<file path="src/rtl/addr_seq_pkg.sv">
// addr_seq_pkg: shared FSM state type, default sizing constants and clog2 helper for addr_seq_gen
package addr_seq_pkg;
  typedef enum logic {IDLE, RUN} state_e;
  localparam int DEPTH_DEF  = 15;
  localparam int NUM_RD_DEF = 3;
  localparam int STRIDE_DEF = 3;
  function automatic int clog2(input int v);
    int r;
    r = 0;
    for (int i = 0; i < 31; i++) r = ((1 << i) < v) ? i + 1 : r;
    return r;
  endfunction
endpackage

</file>
<file path="src/rtl/addr_mod_add.sv">
// addr_mod_add: combinational y = (a + inc) mod DEPTH for a < DEPTH, inc <= DEPTH (ports a, inc in; y out)
module addr_mod_add #(
  parameter int DEPTH = 15,
  parameter int AW    = 4
) (
  input  logic [AW-1:0] a,
  input  logic [AW:0]   inc,
  output logic [AW-1:0] y
);
  localparam logic [AW:0] DW = (AW+1)'(DEPTH);
  logic [AW:0] sum;
  always_comb begin
    sum = {1'b0, a} + inc;
    y   = (sum >= DW) ? AW'(sum - DW) : AW'(sum);
  end
endmodule

</file>
<file path="src/rtl/addr_seq_gen.sv">
// addr_seq_gen: write pointer + NUM_RD-port strided read window sequencer (in: clk rst start stop wr_en rd_en; out: wr_addr rd_addr rd_valid full busy wr_wrap, plus wr_onehot under ADDR_SEQ_ONEHOT_EN)
module addr_seq_gen import addr_seq_pkg::*; #(
  parameter int DEPTH  = DEPTH_DEF,
  parameter int NUM_RD = NUM_RD_DEF,
  parameter int STRIDE = STRIDE_DEF,
  localparam int AW    = clog2(DEPTH)
) (
  input  logic                 clk,
  input  logic                 rst,
  input  logic                 start,
  input  logic                 stop,
  input  logic                 wr_en,
  input  logic                 rd_en,
  output logic [AW-1:0]        wr_addr,
  output logic [NUM_RD*AW-1:0] rd_addr,
  output logic                 rd_valid,
  output logic                 full,
  output logic                 busy,
  output logic                 wr_wrap
`ifdef ADDR_SEQ_ONEHOT_EN
  ,
  output logic [DEPTH-1:0]     wr_onehot
`endif
);
  localparam int OW  = clog2(DEPTH + 1);
  localparam int WIN = (NUM_RD > STRIDE) ? NUM_RD : STRIDE;
  state_e        state_q, state_d;
  logic [AW-1:0] wr_ptr_q, wr_ptr_d, rd_base_q, rd_base_d, wr_nxt, rd_nxt;
  logic [OW-1:0] occ_q, occ_d;
  logic          wr_wrap_q, wr_wrap_d, run, wr_acc, rd_acc;
`ifdef ADDR_SEQ_ONEHOT_EN
  logic [DEPTH-1:0] onehot_q, onehot_d;
`endif
  addr_mod_add #(.DEPTH(DEPTH), .AW(AW)) u_wr_add (
    .a(wr_ptr_q), .inc((AW+1)'(1)), .y(wr_nxt)
  );
  addr_mod_add #(.DEPTH(DEPTH), .AW(AW)) u_rd_add (
    .a(rd_base_q), .inc((AW+1)'(STRIDE)), .y(rd_nxt)
  );
  for (genvar k = 0; k < NUM_RD; k++) begin : g_rd
    addr_mod_add #(.DEPTH(DEPTH), .AW(AW)) u_slice (
      .a(rd_base_q), .inc((AW+1)'(k)), .y(rd_addr[k*AW +: AW])
    );
  end
  always_comb begin
    run       = state_q == RUN;
    busy      = run;
    full      = occ_q == OW'(DEPTH);
    rd_valid  = run & (occ_q >= OW'(WIN));
    wr_acc    = run & wr_en & ~full;
    rd_acc    = rd_en & rd_valid;
    wr_addr   = wr_ptr_q;
    wr_wrap   = wr_wrap_q;
    state_d   = start ? RUN : stop ? IDLE : state_q;
    wr_ptr_d  = start ? '0 : wr_acc ? wr_nxt : wr_ptr_q;
    rd_base_d = start ? '0 : rd_acc ? rd_nxt : rd_base_q;
    occ_d     = start ? '0 : occ_q + OW'(wr_acc) - (rd_acc ? OW'(STRIDE) : OW'(0));
    wr_wrap_d = ~start & wr_acc & (wr_nxt == '0);
`ifdef ADDR_SEQ_ONEHOT_EN
    onehot_d  = start ? DEPTH'(1) : wr_acc ? DEPTH'(1) << wr_nxt : onehot_q;
    wr_onehot = onehot_q;
`endif
  end
  always_ff @(posedge clk) begin
    if (rst) begin
      state_q   <= IDLE;
      wr_ptr_q  <= '0;
      rd_base_q <= '0;
      occ_q     <= '0;
      wr_wrap_q <= 1'b0;
`ifdef ADDR_SEQ_ONEHOT_EN
      onehot_q  <= DEPTH'(1);
`endif
    end else begin
      state_q   <= state_d;
      wr_ptr_q  <= wr_ptr_d;
      rd_base_q <= rd_base_d;
      occ_q     <= occ_d;
      wr_wrap_q <= wr_wrap_d;
`ifdef ADDR_SEQ_ONEHOT_EN
      onehot_q  <= onehot_d;
`endif
    end
  end
endmodule
</file>
<file path="config.mk">
export PLATFORM = asap7
export DESIGN_NAME = addr_seq_gen
export DESIGN_NICKNAME = d
export VERILOG_FILES = /design/src/rtl/addr_seq_pkg.sv /design/src/rtl/addr_mod_add.sv /design/src/rtl/addr_seq_gen.sv
export SDC_FILE = /design/constraint.sdc
export NUM_CORES = 1
export LEC_CHECK = 0
export BUFFER_PORTS_ARGS = -buffer_cell BUFx2_ASAP7_75t_R
export CORE_UTILIZATION = 40
export CORNER = BC
export DETAILED_ROUTE_END_ITERATION = 8
export GPL_TIMING_DRIVEN = 0
export PLACE_DENSITY = 0.71
export SYNTH_ARGS = -nofsm -noshare
export SYNTH_HDL_FRONTEND = slang
export SYNTH_SLANG_ARGS = --single-unit
</file>
<file path="constraint.sdc">
# times in ps, capacitances in fF
create_clock -name clk -period 210 [get_ports clk]
set_input_delay 10.5 -clock clk [delete_from_list [all_inputs] [get_ports clk]]
set_output_delay 10.5 -clock clk [all_outputs]
set_load 2 [all_outputs]
</file>
<file path="asap7_excerpts/config.mk">
# From asap7/config.mk (excerpt)
# The design's config.mk overrides what is set with ?=.
export DONT_USE_CELLS          = *x1p*_ASAP7* *xp*_ASAP7*
export DONT_USE_CELLS          += SDF* ICG*
export IO_PLACER_H             ?= M4
export IO_PLACER_V             ?= M5
export MIN_ROUTING_LAYER       ?= M2
export MIN_CLK_ROUTING_LAYER   ?= M4
export MAX_ROUTING_LAYER       ?= M7
</file>
<file path="asap7_excerpts/tech.lef">
# From asap7/lef/asap7_tech_1x_201209.lef (excerpt)
LAYER M2
  TYPE ROUTING ;
  DIRECTION HORIZONTAL ;
  WIDTH 0.018 ;
  PITCH 0.045 0.036 ;
END M2
LAYER M3
  TYPE ROUTING ;
  DIRECTION VERTICAL ;
  PITCH 0.036 ;
  WIDTH 0.018 ;
END M3
LAYER M4
  TYPE ROUTING ;
  DIRECTION HORIZONTAL ;
  PITCH 0.048 ;
  WIDTH 0.024 ;
END M4
LAYER M5
  TYPE ROUTING ;
  DIRECTION VERTICAL ;
  PITCH 0.048 ;
  WIDTH 0.024 ;
END M5
LAYER M6
  TYPE ROUTING ;
  DIRECTION HORIZONTAL ;
  PITCH 0.064 ;
  WIDTH 0.032 ;
END M6
LAYER M7
  TYPE ROUTING ;
  DIRECTION VERTICAL ;
  PITCH 0.064 ;
  WIDTH 0.032 ;
  TYPE ROUTING ;
  DIRECTION VERTICAL ;
END M7
# From asap7/lef/asap7sc7p5t_28_R_1x_220121a.lef (excerpt)
SITE asap7sc7p5t
  CLASS CORE ;
  SIZE 0.054 BY 0.270 ;
END asap7sc7p5t
</file>
<file path="asap7_excerpts/setRC.tcl">
# From asap7/setRC.tcl (excerpt)
# kohm/um and fF/um, for estimates until the routed wires are extracted.
set_layer_rc -layer M2 -resistance 4.62311E-02 -capacitance 1.84542E-01
set_layer_rc -layer M3 -resistance 3.63251E-02 -capacitance 1.53955E-01
set_layer_rc -layer M4 -resistance 2.03083E-02 -capacitance 1.89434E-01
set_layer_rc -layer M5 -resistance 1.93005E-02 -capacitance 1.71593E-01
set_layer_rc -layer M6 -resistance 1.18619E-02 -capacitance 1.76146E-01
set_layer_rc -layer M7 -resistance 1.25311E-02 -capacitance 1.47030E-01
set_wire_rc -signal -resistance 3.23151E-02 -capacitance 1.73323E-01
set_wire_rc -clock -resistance 5.13971E-02 -capacitance 1.44549E-01
</file>
<file path="asap7_excerpts/cells.lib">
/* An excerpt, not the whole library; the values are those that the flow read. Cells: for some kinds
   of gate, the type with the most total area after synthesis of run 1. Some cells of the worst
   setup path after synthesis of run 1 are included. Delay tables are given for some arcs of that
   path. Where several tables fit an arc's edges, the slowest sets its delay; tables that set no
   delay on this path are left out. Units and nominal conditions, the same in each file, are given
   once. Everything else is left out. */
/* asap7/lib/NLDM/asap7sc7p5t_AO_RVT_FF_nldm_211120.lib.gz */
library (asap7sc7p5t_AO_RVT_FF_nldm_211120) {
  delay_model : table_lookup;
  capacitive_load_unit (1,ff);
  leakage_power_unit : "1pW";
  time_unit : "1ps";
  voltage_unit : "1V";
  nom_temperature : 0;
  nom_voltage : 0.77;
  operating_conditions (PVT_0P77V_0C) {
    process : 1;
    temperature : 0;
    voltage : 0.77;
  }
  cell (AO21x1_ASAP7_75t_R) {
    area : 0.08748;
    leakage_power () {
      value : 82.0151;
    }
    pin (Y) {
      direction : output;
      function : "(A1 * A2) + (B)";
      max_capacitance : 46.08;
    }
    pin (A1) {
      direction : input;
      capacitance : 0.620008;
      rise_capacitance : 0.620008;
      fall_capacitance : 0.611597;
    }
    pin (A2) {
      direction : input;
      capacitance : 0.634173;
      rise_capacitance : 0.634173;
      fall_capacitance : 0.634001;
    }
    pin (B) {
      direction : input;
      capacitance : 0.634463;
      rise_capacitance : 0.626818;
      fall_capacitance : 0.634463;
    }
  }
}
/* asap7/lib/NLDM/asap7sc7p5t_INVBUF_RVT_FF_nldm_220122.lib.gz */
library (asap7sc7p5t_INVBUF_RVT_FF_nldm_211120) {
  cell (INVx1_ASAP7_75t_R) {
    area : 0.04374;
    leakage_power () {
      value : 32.6162;
    }
    pin (Y) {
      direction : output;
      function : "!A";
      max_capacitance : 46.08;
    }
    pin (A) {
      direction : input;
      capacitance : 0.683716;
      rise_capacitance : 0.683678;
      fall_capacitance : 0.683716;
    }
  }
}
/* asap7/lib/NLDM/asap7sc7p5t_OA_RVT_FF_nldm_211120.lib.gz */
library (asap7sc7p5t_OA_RVT_FF_nldm_211120) {
  lu_table_template (delay_template_7x7_x1) {
    variable_1 : input_net_transition;
    variable_2 : total_output_net_capacitance;
  }
  cell (OA21x2_ASAP7_75t_R) {
    area : 0.10206;
    leakage_power () {
      value : 118.393;
    }
    pin (Y) {
      direction : output;
      function : "(A1 * B) + (A2 * B)";
      max_capacitance : 92.16;
      timing () {
        related_pin : "B";
        timing_sense : positive_unate;
        timing_type : combinational;
        when : "(A1 * !A2)";
        cell_rise (delay_template_7x7_x1) {
          index_1 ("5, 10, 20, 40, 80, 160, 320");
          index_2 ("1.44, 2.88, 5.76, 11.52, 23.04, 46.08, 92.16");
          values ( \
            "16.2206, 18.7715, 23.1502, 31.1067, 46.4611, 76.8978, 137.659", \
            "17.1387, 19.688, 24.067, 32.0298, 47.3849, 77.8255, 138.587", \
            "18.9316, 21.4773, 25.8598, 33.8223, 49.1643, 79.6105, 140.368", \
            "21.713, 24.3251, 28.7729, 36.8195, 52.1936, 82.6403, 143.418", \
            "25.7161, 28.3808, 32.8934, 40.9589, 56.4464, 86.9932, 147.727", \
            "31.0501, 33.8855, 38.5195, 46.6284, 62.1785, 92.6434, 153.608", \
            "37.5161, 40.666, 45.6937, 54.1401, 69.7116, 100.244, 161.192" \
          );
        }
      }
    }
    pin (A1) {
      direction : input;
      capacitance : 0.618357;
      rise_capacitance : 0.61012;
      fall_capacitance : 0.618357;
    }
    pin (A2) {
      direction : input;
      capacitance : 0.64849;
      rise_capacitance : 0.64849;
      fall_capacitance : 0.648421;
    }
    pin (B) {
      direction : input;
      capacitance : 0.636321;
      rise_capacitance : 0.636321;
      fall_capacitance : 0.629252;
    }
  }
}
/* asap7/lib/NLDM/asap7sc7p5t_SIMPLE_RVT_FF_nldm_211120.lib.gz */
library (asap7sc7p5t_SIMPLE_RVT_FF_nldm_250407) {
  lu_table_template (delay_template_7x7) {
    variable_1 : input_net_transition;
    variable_2 : total_output_net_capacitance;
  }
  cell (AND3x1_ASAP7_75t_R) {
    area : 0.08748;
    cell_leakage_power : 64.4823;
    leakage_power () {
      value : 64.4823;
    }
    pin (Y) {
      direction : output;
      function : "(A * B * C)";
      max_capacitance : 46.08;
    }
    pin (A) {
      direction : input;
      capacitance : 0.653322;
      rise_capacitance : 0.652422;
      fall_capacitance : 0.653322;
    }
    pin (B) {
      direction : input;
      capacitance : 0.612447;
      rise_capacitance : 0.612447;
      fall_capacitance : 0.601276;
    }
    pin (C) {
      direction : input;
      capacitance : 0.645417;
      rise_capacitance : 0.645417;
      fall_capacitance : 0.633478;
    }
  }
  cell (MAJx2_ASAP7_75t_R) {
    area : 0.13122;
    pin (Y) {
      direction : output;
      function : "(A * B) + (A * C) + (B * C)";
      max_capacitance : 92.16;
      timing () {
        related_pin : "C";
        timing_sense : positive_unate;
        timing_type : combinational;
        when : "(!A * B)";
        cell_fall (delay_template_7x7) {
          index_1 ("5, 10, 20, 40, 80, 160, 320");
          index_2 ("1.44, 2.88, 5.76, 11.52, 23.04, 46.08, 92.16");
          values ( \
            "19.4787, 22.0238, 26.22, 33.548, 47.25, 74.1126, 127.639", \
            "20.8327, 23.3755, 27.5774, 34.9111, 48.6112, 75.4806, 129.027", \
            "23.2751, 25.8125, 30.0167, 37.3536, 51.0621, 77.9285, 131.46", \
            "27.2151, 29.8201, 34.1, 41.498, 55.2253, 82.0925, 135.631", \
            "32.8908, 35.6421, 40.0452, 47.5941, 61.4261, 88.3516, 141.877", \
            "41.1653, 44.1324, 48.7748, 56.5461, 70.5465, 97.4658, 151.056", \
            "53.8078, 57.1327, 62.2559, 70.4565, 84.713, 111.675, 165.274" \
          );
        }
      }
    }
    pin (A) {
      direction : input;
      capacitance : 0.660089;
      rise_capacitance : 0.660089;
      fall_capacitance : 0.659783;
    }
    pin (B) {
      direction : input;
      capacitance : 1.2507;
      rise_capacitance : 1.23965;
      fall_capacitance : 1.2507;
    }
    pin (C) {
      direction : input;
      capacitance : 1.07706;
      rise_capacitance : 1.07451;
      fall_capacitance : 1.07706;
    }
  }
  cell (OR3x2_ASAP7_75t_R) {
    area : 0.10206;
    pin (Y) {
      direction : output;
      function : "(A) + (B) + (C)";
      max_capacitance : 92.16;
      timing () {
        related_pin : "C";
        timing_sense : positive_unate;
        timing_type : combinational;
        cell_fall (delay_template_7x7) {
          index_1 ("5, 10, 20, 40, 80, 160, 320");
          index_2 ("1.44, 2.88, 5.76, 11.52, 23.04, 46.08, 92.16");
          values ( \
            "24.4282, 27.352, 32.0677, 39.999, 54.1627, 81.231, 134.858", \
            "25.3237, 28.2422, 32.9567, 40.8896, 55.0685, 82.1443, 135.765", \
            "27.023, 29.9376, 34.6591, 42.5824, 56.7753, 83.8553, 137.487", \
            "29.9781, 32.9546, 37.7433, 45.7129, 59.8987, 86.976, 140.602", \
            "34.5943, 37.6557, 42.5685, 50.7063, 65.0995, 92.2696, 145.905", \
            "42.199, 45.4343, 50.6399, 58.895, 73.4605, 100.756, 154.493", \
            "55.0278, 58.5305, 64.044, 72.8799, 87.8003, 115.302, 169.005" \
          );
        }
      }
    }
    pin (A) {
      direction : input;
      capacitance : 0.654571;
      rise_capacitance : 0.654571;
      fall_capacitance : 0.653536;
    }
    pin (B) {
      direction : input;
      capacitance : 0.613134;
      rise_capacitance : 0.601292;
      fall_capacitance : 0.613134;
    }
    pin (C) {
      direction : input;
      capacitance : 0.643408;
      rise_capacitance : 0.630368;
      fall_capacitance : 0.643408;
    }
  }
}
/* asap7/lib/NLDM/asap7sc7p5t_SEQ_RVT_FF_nldm_220123.lib */
library (asap7sc7p5t_SEQ_RVT_FF_nldm_220123) {
  cell (DFFHQNx1_ASAP7_75t_R) {
    area : 0.2916;
    leakage_power () {
      value : 150.698;
    }
    pin (QN) {
      direction : output;
      function : "IQN";
      max_capacitance : 46.08;
    }
    pin (CLK) {
      direction : input;
      capacitance : 0.52201;
      rise_capacitance : 0.517449;
      fall_capacitance : 0.52201;
    }
    pin (D) {
      direction : input;
      capacitance : 0.62135;
      rise_capacitance : 0.62135;
      fall_capacitance : 0.619256;
    }
    ff (IQN,IQNN) {
      clocked_on : "CLK";
      next_state : "!D";
    }
  }
}
</file>
Use of the excerpt's cells after synthesis of run 1

Instances and area:

| cell type        | count | total area (µm²) |
|---|---|---|
| DFFHQNx1         | 14    | 4.082 |
| OA21x2           | 10    | 1.021 |
| AO21x1           | 10    | 0.875 |
| AND3x1           | 9     | 0.787 |
| INVx1            | 16    | 0.700 |
| MAJx2            | 1     | 0.131 |
| OR3x2            | 1     | 0.102 |
| other types (20) | 54    | 5.628 |
| total            | 115   | 13.326 |

Cell delays on the worst setup path before layout of run 1

No wires, ideal clock.

Path type: flip-flop to flip-flop
Launch clock arrival: 0.0 ps

Arc by arc:

| cell type | pins      | edge in and out | input transition (ps) | fanout | load (fF) | arc delay (ps) |
|---|---|---|---|---|---|---|
| DFFHQNx1  | CLK to QN | rise to fall    | 0.0                   | 4      | 3.74      | 42.7 |
| OA211x2   | B to Y    | fall to fall    | 28.8                  | 4      | 3.68      | 37.5 |
| OR3x2     | C to Y    | fall to fall    | 16.9                  | 7      | 4.24      | 31.6 |
| OA222x2   | B2 to Y   | fall to fall    | 17.3                  | 2      | 1.65      | 24.8 |
| NAND2x1   | B to Y    | fall to rise    | 10.4                  | 2      | 1.86      | 11.2 |
| OA21x2    | B to Y    | rise to rise    | 18.2                  | 1      | 1.65      | 19.0 |
| FAx1      | CI to CON | rise to fall    | 9.5                   | 1      | 1.08      | 13.8 |
| MAJx2     | C to Y    | fall to fall    | 23.8                  | 1      | 1.10      | 23.4 |
| NOR2x1    | B to Y    | fall to rise    | 8.5                   | 1      | 0.62      | 6.6 |

Data arrival time: 210.6 ps
Data required time: 194.7 ps
Setup slack: -15.9 ps

==> results of run 1 <==
## power by group through the flow
stage	Clock, uW	Sequential, uW	Combinational, uW
floorplan	0	106	10.9
global placement	0	106	15.4
detailed placement	0	106	15.7
CTS	66.7	102	17.6
global route	70.1	102	18.8
finish	65.7	102	18.0
## sequential cells by signal (all words and copies together), names as in the netlist
name       flops
wr_addr        4
occ_q          4
rd_base_q      4
busy           1
wr_wrap        1
## worst max-delay path: stages, from the launching register on
cell      delay (ps)
DFFHQNx2          45
BUFx3             16
OR4x2             33
INVx1             12
OA222x2           27
NAND2x1            9
OA21x2            16
FAx1              34
NOR2x1            10
## cells by family after synthesis
logic type,count (synthesis)
XOR/XNOR,2
flip-flops,14
buffers and inverters,21
AND/OR/NAND/NOR,46
AO/OA/AOI/OAI,30
adder cells (fa/ha/maj),2
## metal layers
layer / vias to the layer above / share of wire [%]
M5: 0 / 2.3
M6: 0 / 0
M7: - / 0
M1: 465 / -
M3: 47 / 50
M4: 10 / 8.8
M2: 589 / 38
## cells in the final DEF, fill, tap and decap left out, drive strengths merged, types with 2 or more instances in the layout
cell,netlist,routed
AND3,9,9
NOR2,8,8
OA211,3,3
AOI21,2,2
OR4,2,2
BUF,5,44
AND2,7,7
XNOR2,2,2
OR3,7,7
NOR3,2,2
NAND2,5,5
INV,16,16
DFFHQN,14,14
OA21,10,10
OR2,5,5
AO21,10,10
## through the flow
stage / setup WS (ps) / util [%] / hold slack, ps / cells
final: -1.56 / 54.3 / 4.43 / 196
after global routing: -4.73 / 54.3 / 4.06 / 196
after CTS: -1.20 / 53.6 / 3.81 / 194
after detailed placement: -24.4 / 50.4 / 29.7 / 182
after global placement: -22.0 / 50.4 / 28.6 / 182
after floorplan: -15.9 / - / 14.8 / 115
## worst paths after layout
kind         slack, ps  cells after the start    endpoint
max                 -2                      8    occ_q[2]
min                  4                      3    occ_q[1]
max reg2reg         -2                      8    occ_q[2]
min reg2reg         45                      1  wr_addr[3]
## repair_timing
action | 4_1_cts | 5_1_grt
resized for setup | 1 | 1
pin swaps | 2 | 3
setup buffers | 6 | 2
setup endpoints to repair | 2 | 2
hold buffers | 2 | 0
hold endpoints to repair | 1 | 0
## area by class of cell
| cell class | instances | share of cell area (%) |
|---|---|---|
| sequential | 14 | 23.2 |
| timing repair buffer | 35 | 15.1 |
| inverter | 16 | 3.97 |
| buffer | 5 | 2.32 |
| tap | 42 | 6.95 |
| clock buffer | 4 | 1.90 |
| multi-input combinational | 80 | 46.5 |
==> results by group, run 1 <==
CTS
  • Clk slew on worst S/H paths: 20 ps
  • Clock Latency Late Sink: 32 ps
  • Clock Path Buffers: 2
  • # clock sinks: 14
  • TritonCTS buffer count: 3
  • Number of H-tree levels: 1
  • CTS tree: done
  • CTS Root Cell: BUFx2

Synthesis
  • Post-synthesis register bit count: 14
  • Most frequent cell after synthesis: INVx1
  • Synth warn: 1
  • Library cells used by synthesis: 27
  • Ys async rst share: 0%
  • Main combinational cell family by area after synthesis: simple AND/OR/NAND/NOR gates
  • Register area share after synthesis: 30.6%
  • Xor/xnor share of the synthesized area: 2.41%
  • Syn Area/Cell: 0.116 sq um
  • Post-synthesis cell count: 115
  • Synthesized net count: 122
  • Main flop type after synthesis: DFFHQNx1
  • Compound-Gate Fraction of Synth Area: 24.3%
  • Top-area cell type share of the netlist area: 30.6%
  • Mapped Area: 13.3 sq um
  • Commonest cells post-synth: 16 x INVx1, 14 x DFFHQNx1, 10 x AO21x1, 10 x OA21x2, 9 x AND3x1
  • Adder-cell share of the synthesized area: under 10%
  • Synth top area cells: DFFHQNx1 31%, OA21x2 7.7%, AO21x1 6.6%, AND3x1 5.9%, INVx1 5.3%
  • Simple-gate area share of the yosys netlist: 31.8%
  • Post-synth top area cell: DFFHQNx1

Detailed routing
  • Vias: 1111
  • DRC viols: 0
  • Final wirelength: approximately 260 um
  • M2 wire length: 99 um
  • M3 Routed Length: 131 um
  • Detail Route Antenna Nets: 0
  • DRT iter0 DRCs: 21
  • First-pass DRT Iterations: 2
  • Routed wire per std cell: 1.33 um
  • WL M4: 23 um
  • Vias/cell: 5.67

Pwr
  • Maximum VDD drop: about 4.0 mV
  • Switching portion of total power: 24.4%
  • Lkg Pwr: roughly 0.013 uW
  • Total power draw: 185 uW
  • Int Power: 140 uW
  • Combinational power share: 9.7%
  • Switch Pwr: 45.2 uW
  • Sequential share of power: 54.8%
  • Clk pwr share: 35.5%
  • Pwr Density: 10500 nW/um^2

Global route
  • Total grt overflow: 0
  • M3 Use GR: 12.0%
  • Pin count of the biggest net entering global routing: 11
  • First-pass GRT wire length: ~440 um
  • Gr busiest metal: M3
  • Grt M4 use: under 10%
  • Routing usage on M2: 11.5%
  • GRT Util Overall: 5.74%
  • Number of global-route vias before repair: 1093

STA
  • F_max: 4730 MHz
  • Period utilisation layout: 101%
  • Final min period: 212 ps
  • Clk_skew: 2.32 ps
  • Final hold vios: 0
  • Final Max Tran Viols: 0
  • Final setup vio count: 1
  • Setup TNS: -1.56 ps
  • RSZ-0062 raised after global routing: true
  • Slack of the critical path: -1.56 ps
  • Tightest Pin Transition: 50.5 ps
  • Max-Slew Margin vs Limit: a little over four fifths

Run status
  • Failing checks: negative setup slack
  • Outcome: finished with violations

Setup path
  • Reg2reg start: occ_q[0]
  • CP Launch Point: occ_q[0]
  • Startpoint type of the worst setup path: flop
  • Worst EP arrival: between 200 and 250 ps
  • CP required: 234 ps
  • Crit Path Category: flop to flop
  • Critical path endpoint category: flop
  • Crit-path max FO: 3

Run
  • Max-Cap Viols: 0

Die
  • Total Die Area: 60.4 sq um
  • Chip width: about 7.8 um
  • IO Pins: 26
  • DIE HEIGHT: 7.77 um
  • Core area: 32.5 sq um
  • Initial Utilization: about two fifths
  • Cell row count: 21

Final layout
  • Synth-to-Final Area Change: 32.3%
  • # fillers: 176
  • Share of cells above drive strength 1: 50.0%
  • Multi-input logic area: 8.19 sq um
  • Fin area: ~18 sq um
  • Final nets: 162
  • Diode count: 0
  • Register Area: a little over 4 sq um

Place
  • IO Port Bufs: 25
  • Hpwl dp: roughly 200 um
  • RePlAce Congestion: 0.499
  • Placed Area: 16.4 sq um

Worst hold path
  • Hold_sp: start
  • Hold Path Class: input port to flop
Note: power is estimated with default switching activity, not from simulation.
==> run 2, diff against run 1 <==
--- a/config.mk
+++ b/config.mk
@@ -6,11 +6,11 @@
 export NUM_CORES = 1
 export LEC_CHECK = 0
 export BUFFER_PORTS_ARGS = -buffer_cell BUFx2_ASAP7_75t_R
-export CORE_UTILIZATION = 40
+export CORE_UTILIZATION = 48
 export CORNER = BC
 export DETAILED_ROUTE_END_ITERATION = 8
 export GPL_TIMING_DRIVEN = 0
-export PLACE_DENSITY = 0.71
+export PLACE_DENSITY = 0.82
 export SYNTH_ARGS = -nofsm -noshare
 export SYNTH_HDL_FRONTEND = slang
 export SYNTH_SLANG_ARGS = --single-unit
==> run 2 against run 1 <==
Against the previous run:
- the run now ends clean
- flip-flop and latch count unchanged
- clock power fell by 25%
- sequential share of layout area rose by 0.63 points
- clock-buffer cell count shrank 1
- final area shrank 2.6%
- final cell count is 3.6% lower
==> results by group, run 2 (synthesis gave the netlist of run 1 again) <==
Die
  • IO Pins: 26
  • Core area: 26.9 sq um
  • Cell row count: 19
  • Total Die Area: roughly 53 sq um
  • Initial Utilization: 49.6%
  • DIE HEIGHT: between 7 and 8 um
  • Chip width: between 7 and 8 um

Pwr
  • Combinational power share: between 10 and 15%
  • Clk pwr share: 29.4%
  • Total power draw: 169 uW
  • Maximum VDD drop: 4.68 mV
  • Switch Pwr: 40.1 uW
  • Lkg Pwr: 0.0121 uW
  • Sequential share of power: 60.4%
  • Int Power: 129 uW
  • Switching portion of total power: 23.8%
  • Pwr Density: 9830 nW/um^2

CTS
  • TritonCTS buffer count: 3
  • CTS tree: done
  • CTS Root Cell: BUFx2
  • # clock sinks: 14
  • Clk slew on worst S/H paths: 17 ps
  • Number of H-tree levels: 1
  • Clock Path Buffers: 2
  • Clock Latency Late Sink: between 30 and 40 ps

Run status
  • Outcome: complete, no violations

STA
  • Period utilisation layout: 99.9%
  • Final Max Tran Viols: 0
  • Final hold vios: 0
  • Clk_skew: 2.01 ps
  • Hold Slack: 6.41 ps
  • Final min period: roughly 210 ps
  • Tightest Pin Transition: approximately 48 ps
  • Final setup vio count: 0
  • Setup TNS: 0 ps
  • Max-Slew Margin vs Limit: 85.1%
  • F_max: 4770 MHz
  • RSZ-0062 raised after global routing: true

Detailed routing
  • M2 wire length: 88 um
  • First-pass DRT Iterations: 2
  • DRC viols: 0
  • DRT iter0 DRCs: 43
  • Vias/cell: 5.87
  • Routed wire per std cell: 1.35 um
  • WL M4: 17 um
  • Detail Route Antenna Nets: 0
  • Final wirelength: 255 um
  • Vias: 1110
  • M3 Routed Length: 133 um

Setup path
  • Worst EP arrival: 233 ps
  • CP required: 233 ps
  • Crit Path Category: flop to flop
  • Crit-path max FO: 3
  • Startpoint type of the worst setup path: flop
  • Critical path endpoint category: flop

Final layout
  • Synth-to-Final Area Change: 28.8%
  • # fillers: 147
  • Diode count: 0
  • Commonest non-fill, non-tap cell in the layout: BUFx2
  • Share of cells above drive strength 1: 48.3%
  • Most frequent cells in the layout: 34 x BUFx2, 16 x INVx1, 13 x DFFHQNx1, 10 x OA21x2, 10 x AO21x1
  • Final nets: 160
  • Fin area: 17.2 sq um
  • Final core utilization: around 64%

Place
  • IO Port Bufs: 25
  • Hpwl dp: 198 um
  • RePlAce Congestion: approximately 0.48
  • Placed Area: roughly 16 sq um

Worst hold path
  • Hold Path Class: input port to flop

Global route
  • Total grt overflow: 0
  • GRT Util Overall: 6.13%
  • First-pass GRT wire length: approximately 420 um
  • Pin count of the biggest net entering global routing: 11
  • Number of global-route vias before repair: 1074

Run
  • Max-Cap Viols: 0
run 2: changes by cell type in the layout (fill, tap and decap cells not counted), sizes merged:
cell and change:
BUF -3
run 2: final cells by class:
| type | instances | area (sq um) | share of cell area [%] |
|---|---|---|---|
| well taps | 38 | 1.11 | 6.46 |
| repair buffers | 33 | 2.49 | 14.5 |
| plain buffers | 5 | 0.408 | 2.38 |
| clock buffers | 3 | 0.219 | 1.27 |
| multi-input cells | 80 | 8.14 | 47.4 |
| flip-flops and latches | 14 | 4.10 | 23.9 |
| inverters | 16 | 0.700 | 4.08 |
run 2: worst max-delay path, stage by stage (launching register included):
cell,delay (ps)
DFFHQNx1,42
OA211x2,33
OR3x2,25
OA222x2,23
NAND2x1,10
OA21x2,19
FAx1,39
NOR2x1,11
run 2: path summary, 6_finish.rpt:
kind | slack (ps) | cells after the start | end | start
hold reg to reg | 46 | 1 | wr_addr[3] | wr_addr[3]
setup / recovery | 0.2 | 7 | occ_q[2] | occ_q[3]
hold / removal | 6 | 3 | occ_q[1] | start
setup reg to reg | 0.2 | 7 | occ_q[2] | occ_q[3]
run 2: metrics by stage:
step	setup WS, ps	instances
global route	-6.02	189
finish	0.235	189
CTS	-7.26	186
floorplan	-15.9	115
global placement	-21.9	178
detailed placement	-24.6	178
run 2: what timing repair did:
| action | in CTS | in global routing |
|---|---|---|
| endpoints found under the setup margin | 2 | 2 |
| resized for setup | 1 | 0 |
| hold buffers | 2 | 0 |
| setup buffers | 3 | 3 |
| pin swaps | 4 | 4 |
| endpoints found under the hold margin | 1 | 0 |
run 2: per-layer routing:
| metal | share of wire, % | track usage (%) | vias to the layer above |
|---|---|---|---|
| M1 | - | - | 460 |
| M2 | 35 | 12.5 | 568 |
| M3 | 52 | 12.2 | 59 |
| M4 | 6.7 | 2.19 | 23 |
| M5 | 5.9 | 3.16 | 0 |
| M6 | 0 | 0 | 0 |
| M7 | 0 | 0 | - |
run 2: power by group through the flow:
stage / Combinational [uW] / Clock, uW / Sequential, uW
global placement: 15.3 / 0 / 106
floorplan: 10.9 / 0 / 106
finish: 17.2 / 49.6 / 102
CTS: 16.6 / 50.7 / 102
global route: 17.9 / 53.5 / 102
detailed placement: 15.5 / 0 / 106
==> run 3, diff against run 2 <==
--- a/config.mk
+++ b/config.mk
@@ -5,12 +5,13 @@
 export SDC_FILE = /design/constraint.sdc
 export NUM_CORES = 1
 export LEC_CHECK = 0
+export ABC_AREA = 1
 export BUFFER_PORTS_ARGS = -buffer_cell BUFx2_ASAP7_75t_R
-export CORE_UTILIZATION = 48
+export CORE_UTILIZATION = 40
 export CORNER = BC
 export DETAILED_ROUTE_END_ITERATION = 8
 export GPL_TIMING_DRIVEN = 0
-export PLACE_DENSITY = 0.82
+export PLACE_DENSITY = 0.71
 export SYNTH_ARGS = -nofsm -noshare
 export SYNTH_HDL_FRONTEND = slang
 export SYNTH_SLANG_ARGS = --single-unit
==> run 3 against run 2 <==
Against the previous run:
- critical path depth rose by 1
- sequential power about the same
- die area is 19% higher
- first-iteration DRC count shrank 77%
- clock-buffer cell count is 1 higher
- highest routed layer unchanged
- routed wire length shrank 12%
- utilization shrank 10 points
- flip-flop and latch count stayed put
- total power is 8.8% higher
- sequential share of layout area decreased by 1.0 points
==> results by group, run 3 <==
STA
  • Hold Slack: 6.15 ps
  • Tightest Pin Transition: 50.4 ps
  • Max-Slew Margin vs Limit: between 80% and 90%
  • F_max: around 5000 MHz
  • Clk_skew: 1.85 ps
  • Final min period: 201 ps
  • Slack of the critical path: 9.13 ps
  • Period utilisation layout: 95.7%
  • RSZ-0062 raised after global routing: false
  • Final setup vio count: 0
  • Final Max Tran Viols: 0
  • Final hold vios: 0

Global route
  • Grt M4 use: 2.82%
  • GRT Util Overall: 4.71%
  • Pin count of the biggest net entering global routing: 10
  • M3 Use GR: around 8.7%
  • First-pass GRT wire length: about 370 um
  • Routing usage on M2: 9.59%
  • Total grt overflow: 0
  • Gr busiest metal: M2
  • Number of global-route vias before repair: 940

Setup path
  • CP required: about 230 ps
  • Worst EP arrival: 224 ps
  • Startpoint type of the worst setup path: flop
  • Crit-path max FO: 5
  • Critical path endpoint category: flop
  • Reg2reg path depth: 8
  • Crit Path Category: flop to flop

CTS
  • Clk slew on worst S/H paths: 19 ps
  • CTS Root Cell: BUFx2
  • Clock Latency Late Sink: roughly 31 ps
  • CTS tree: done
  • Clock Path Buffers: 2
  • TritonCTS buffer count: 3
  • Number of H-tree levels: 1
  • # clock sinks: 14

Detailed routing
  • Final wirelength: approximately 220 um
  • M3 Routed Length: 104 um
  • M2 wire length: 85 um
  • DRT iter0 DRCs: 10
  • DRC viols: 0
  • Vias: 996
  • First-pass DRT Iterations: 2
  • Detail Route Antenna Nets: 0
  • WL M4: 27 um
  • Routed wire per std cell: between 1 and 1.5 um
  • Vias/cell: a little under 5

Pwr
  • Total power draw: 183 uW
  • Pwr Density: 10300 nW/um^2
  • Switch Pwr: 44.2 uW
  • Maximum VDD drop: 5.17 mV
  • Lkg Pwr: 0.0119 uW
  • Switching portion of total power: 24.1%
  • Sequential share of power: 55.6%
  • Clk pwr share: 34.8%
  • Combinational power share: 9.6%
  • Int Power: 139 uW

Die
  • Chip width: 7.93 um
  • Cell row count: 21
  • Initial Utilization: 42.1%
  • Total Die Area: 62.8 sq um
  • IO Pins: 26
  • Core area: ~33 sq um
  • DIE HEIGHT: between 7 and 8 um

Final layout
  • Register Area: 4.08 sq um
  • Most frequent cells in the layout: 33 x BUFx2, 25 x INVx1, 16 x NOR2x1, 14 x DFFHQNx1
  • Share of cells above drive strength 1: 41.9%
  • Synth-to-Final Area Change: 27.1%
  • Diode count: 0
  • Multi-input logic area: about 8.5 sq um
  • Final nets: 168
  • Commonest non-fill, non-tap cell in the layout: BUFx2
  • # fillers: 190

Synthesis
  • Synth warn: 1
  • Top-area cell type share of the netlist area: 29.0%
  • Most frequent cell after synthesis: INVx1
  • Synthesized net count: 133
  • Mapped Area: 14.1 sq um
  • Library cells used by synthesis: 23
  • Post-synth top area cell: DFFHQNx1
  • Commonest cells post-synth: 25 x INVx1, 16 x NOR2x1, 14 x DFFHQNx1
  • Register area share after synthesis: around 29%
  • Synth top area cells: DFFHQNx1 29%, NOR2x1 10%, INVx1 7.8%, OA21x2 7.3%, NAND2x1 6.2%
  • Ys async rst share: 0%
  • Main flop type after synthesis: DFFHQNx1
  • Post-synthesis register bit count: 14
  • Syn Area/Cell: ~0.11 sq um
  • Post-synthesis cell count: 126

Place
  • RePlAce Congestion: 0.483
  • Pre-CTS setup slack: -5.71 ps
  • Hpwl dp: 187 um
  • IO Port Bufs: 25

Run status
  • Outcome: complete, no violations

Worst hold path
  • Hold depth: 3
  • Hold Path Class: input port to flop

Run
  • Max-Cap Viols: 0
## run 3: critical path, stage by stage (launching register included)
cell	delay (ps)
DFFHQNx1	41
BUFx6f	17
NOR2x2	10
OAI21x1	17
NOR2x2	16
XOR2x2	33
OAI21x1	12
FAx1	35
NOR2x1	10
## run 3: cell type report
| type | instances | share of cell area, % |
|---|---|---|
| Inverter | 26 | 6.45 |
| Multi-Input combinational cell | 82 | 47.4 |
| Sequential cell | 14 | 22.9 |
| Tap cell | 42 | 6.86 |
| Timing Repair Buffer | 30 | 12.5 |
| Clock buffer | 4 | 1.88 |
| Buffer | 4 | 2.04 |
## run 3: path summary, 6_finish.rpt
kind	from	endpoint	slack, ps
setup / recovery	occ_q[1]	occ_q[2]	9
hold / removal	start	busy	6
setup reg to reg	occ_q[1]	occ_q[2]	9
hold reg to reg	wr_addr[0]	wr_wrap	43
## run 3: repair_timing
item,CTS,global route
gates resized for setup,0,1
pin swaps,1,3
endpoints found under the hold margin,1,0
hold buffers,2,0
setup endpoints to repair,2,1
setup buffers,2,1
## run 3: power groups by stage
stage / Combinational, uW / Clock [uW] / Sequential, uW
6_report: 17.7 / 63.8 / 102
5_1_grt: 18.6 / 67.6 / 102
3_3_place_gp: 16.5 / 0 / 106
4_1_cts: 17.7 / 65.3 / 102
3_5_place_dp: 16.8 / 0 / 106
2_1_floorplan: 12.4 / 0 / 106
## run 3: per-layer routing
metal	up-vias	part of all wire (%)
M6	0	0
M2	495	38
M5	0	2.7
M3	36	46
M4	10	12
M1	455	-
M7	-	0
## run 3: stage by stage
stage                     util, %  cells  instance area, sq um  TNS [ps]
final                        53.5    202                  17.9         0
after global routing         53.5    202                  17.9         0
after CTS                    53.2    201                  17.8         0
after detailed placement     51.2    193                  17.1     -9.77
after global placement       51.2    193                  17.1     -7.59
after floorplan                 -    126                  14.1         0
## run 3: cells by family after synthesis
| family | count (synthesis) | share of synthesized area, % |
|---|---|---|
| adder cells (fa/ha/maj) | 1 | 1.45 |
| flip-flops | 14 | 29.0 |
| AND/OR/NAND/NOR | 51 | 34.3 |
| AO/OA/AOI/OAI | 25 | 18.6 |
| XOR/XNOR | 5 | 5.81 |
| buffers and inverters | 30 | 10.8 |
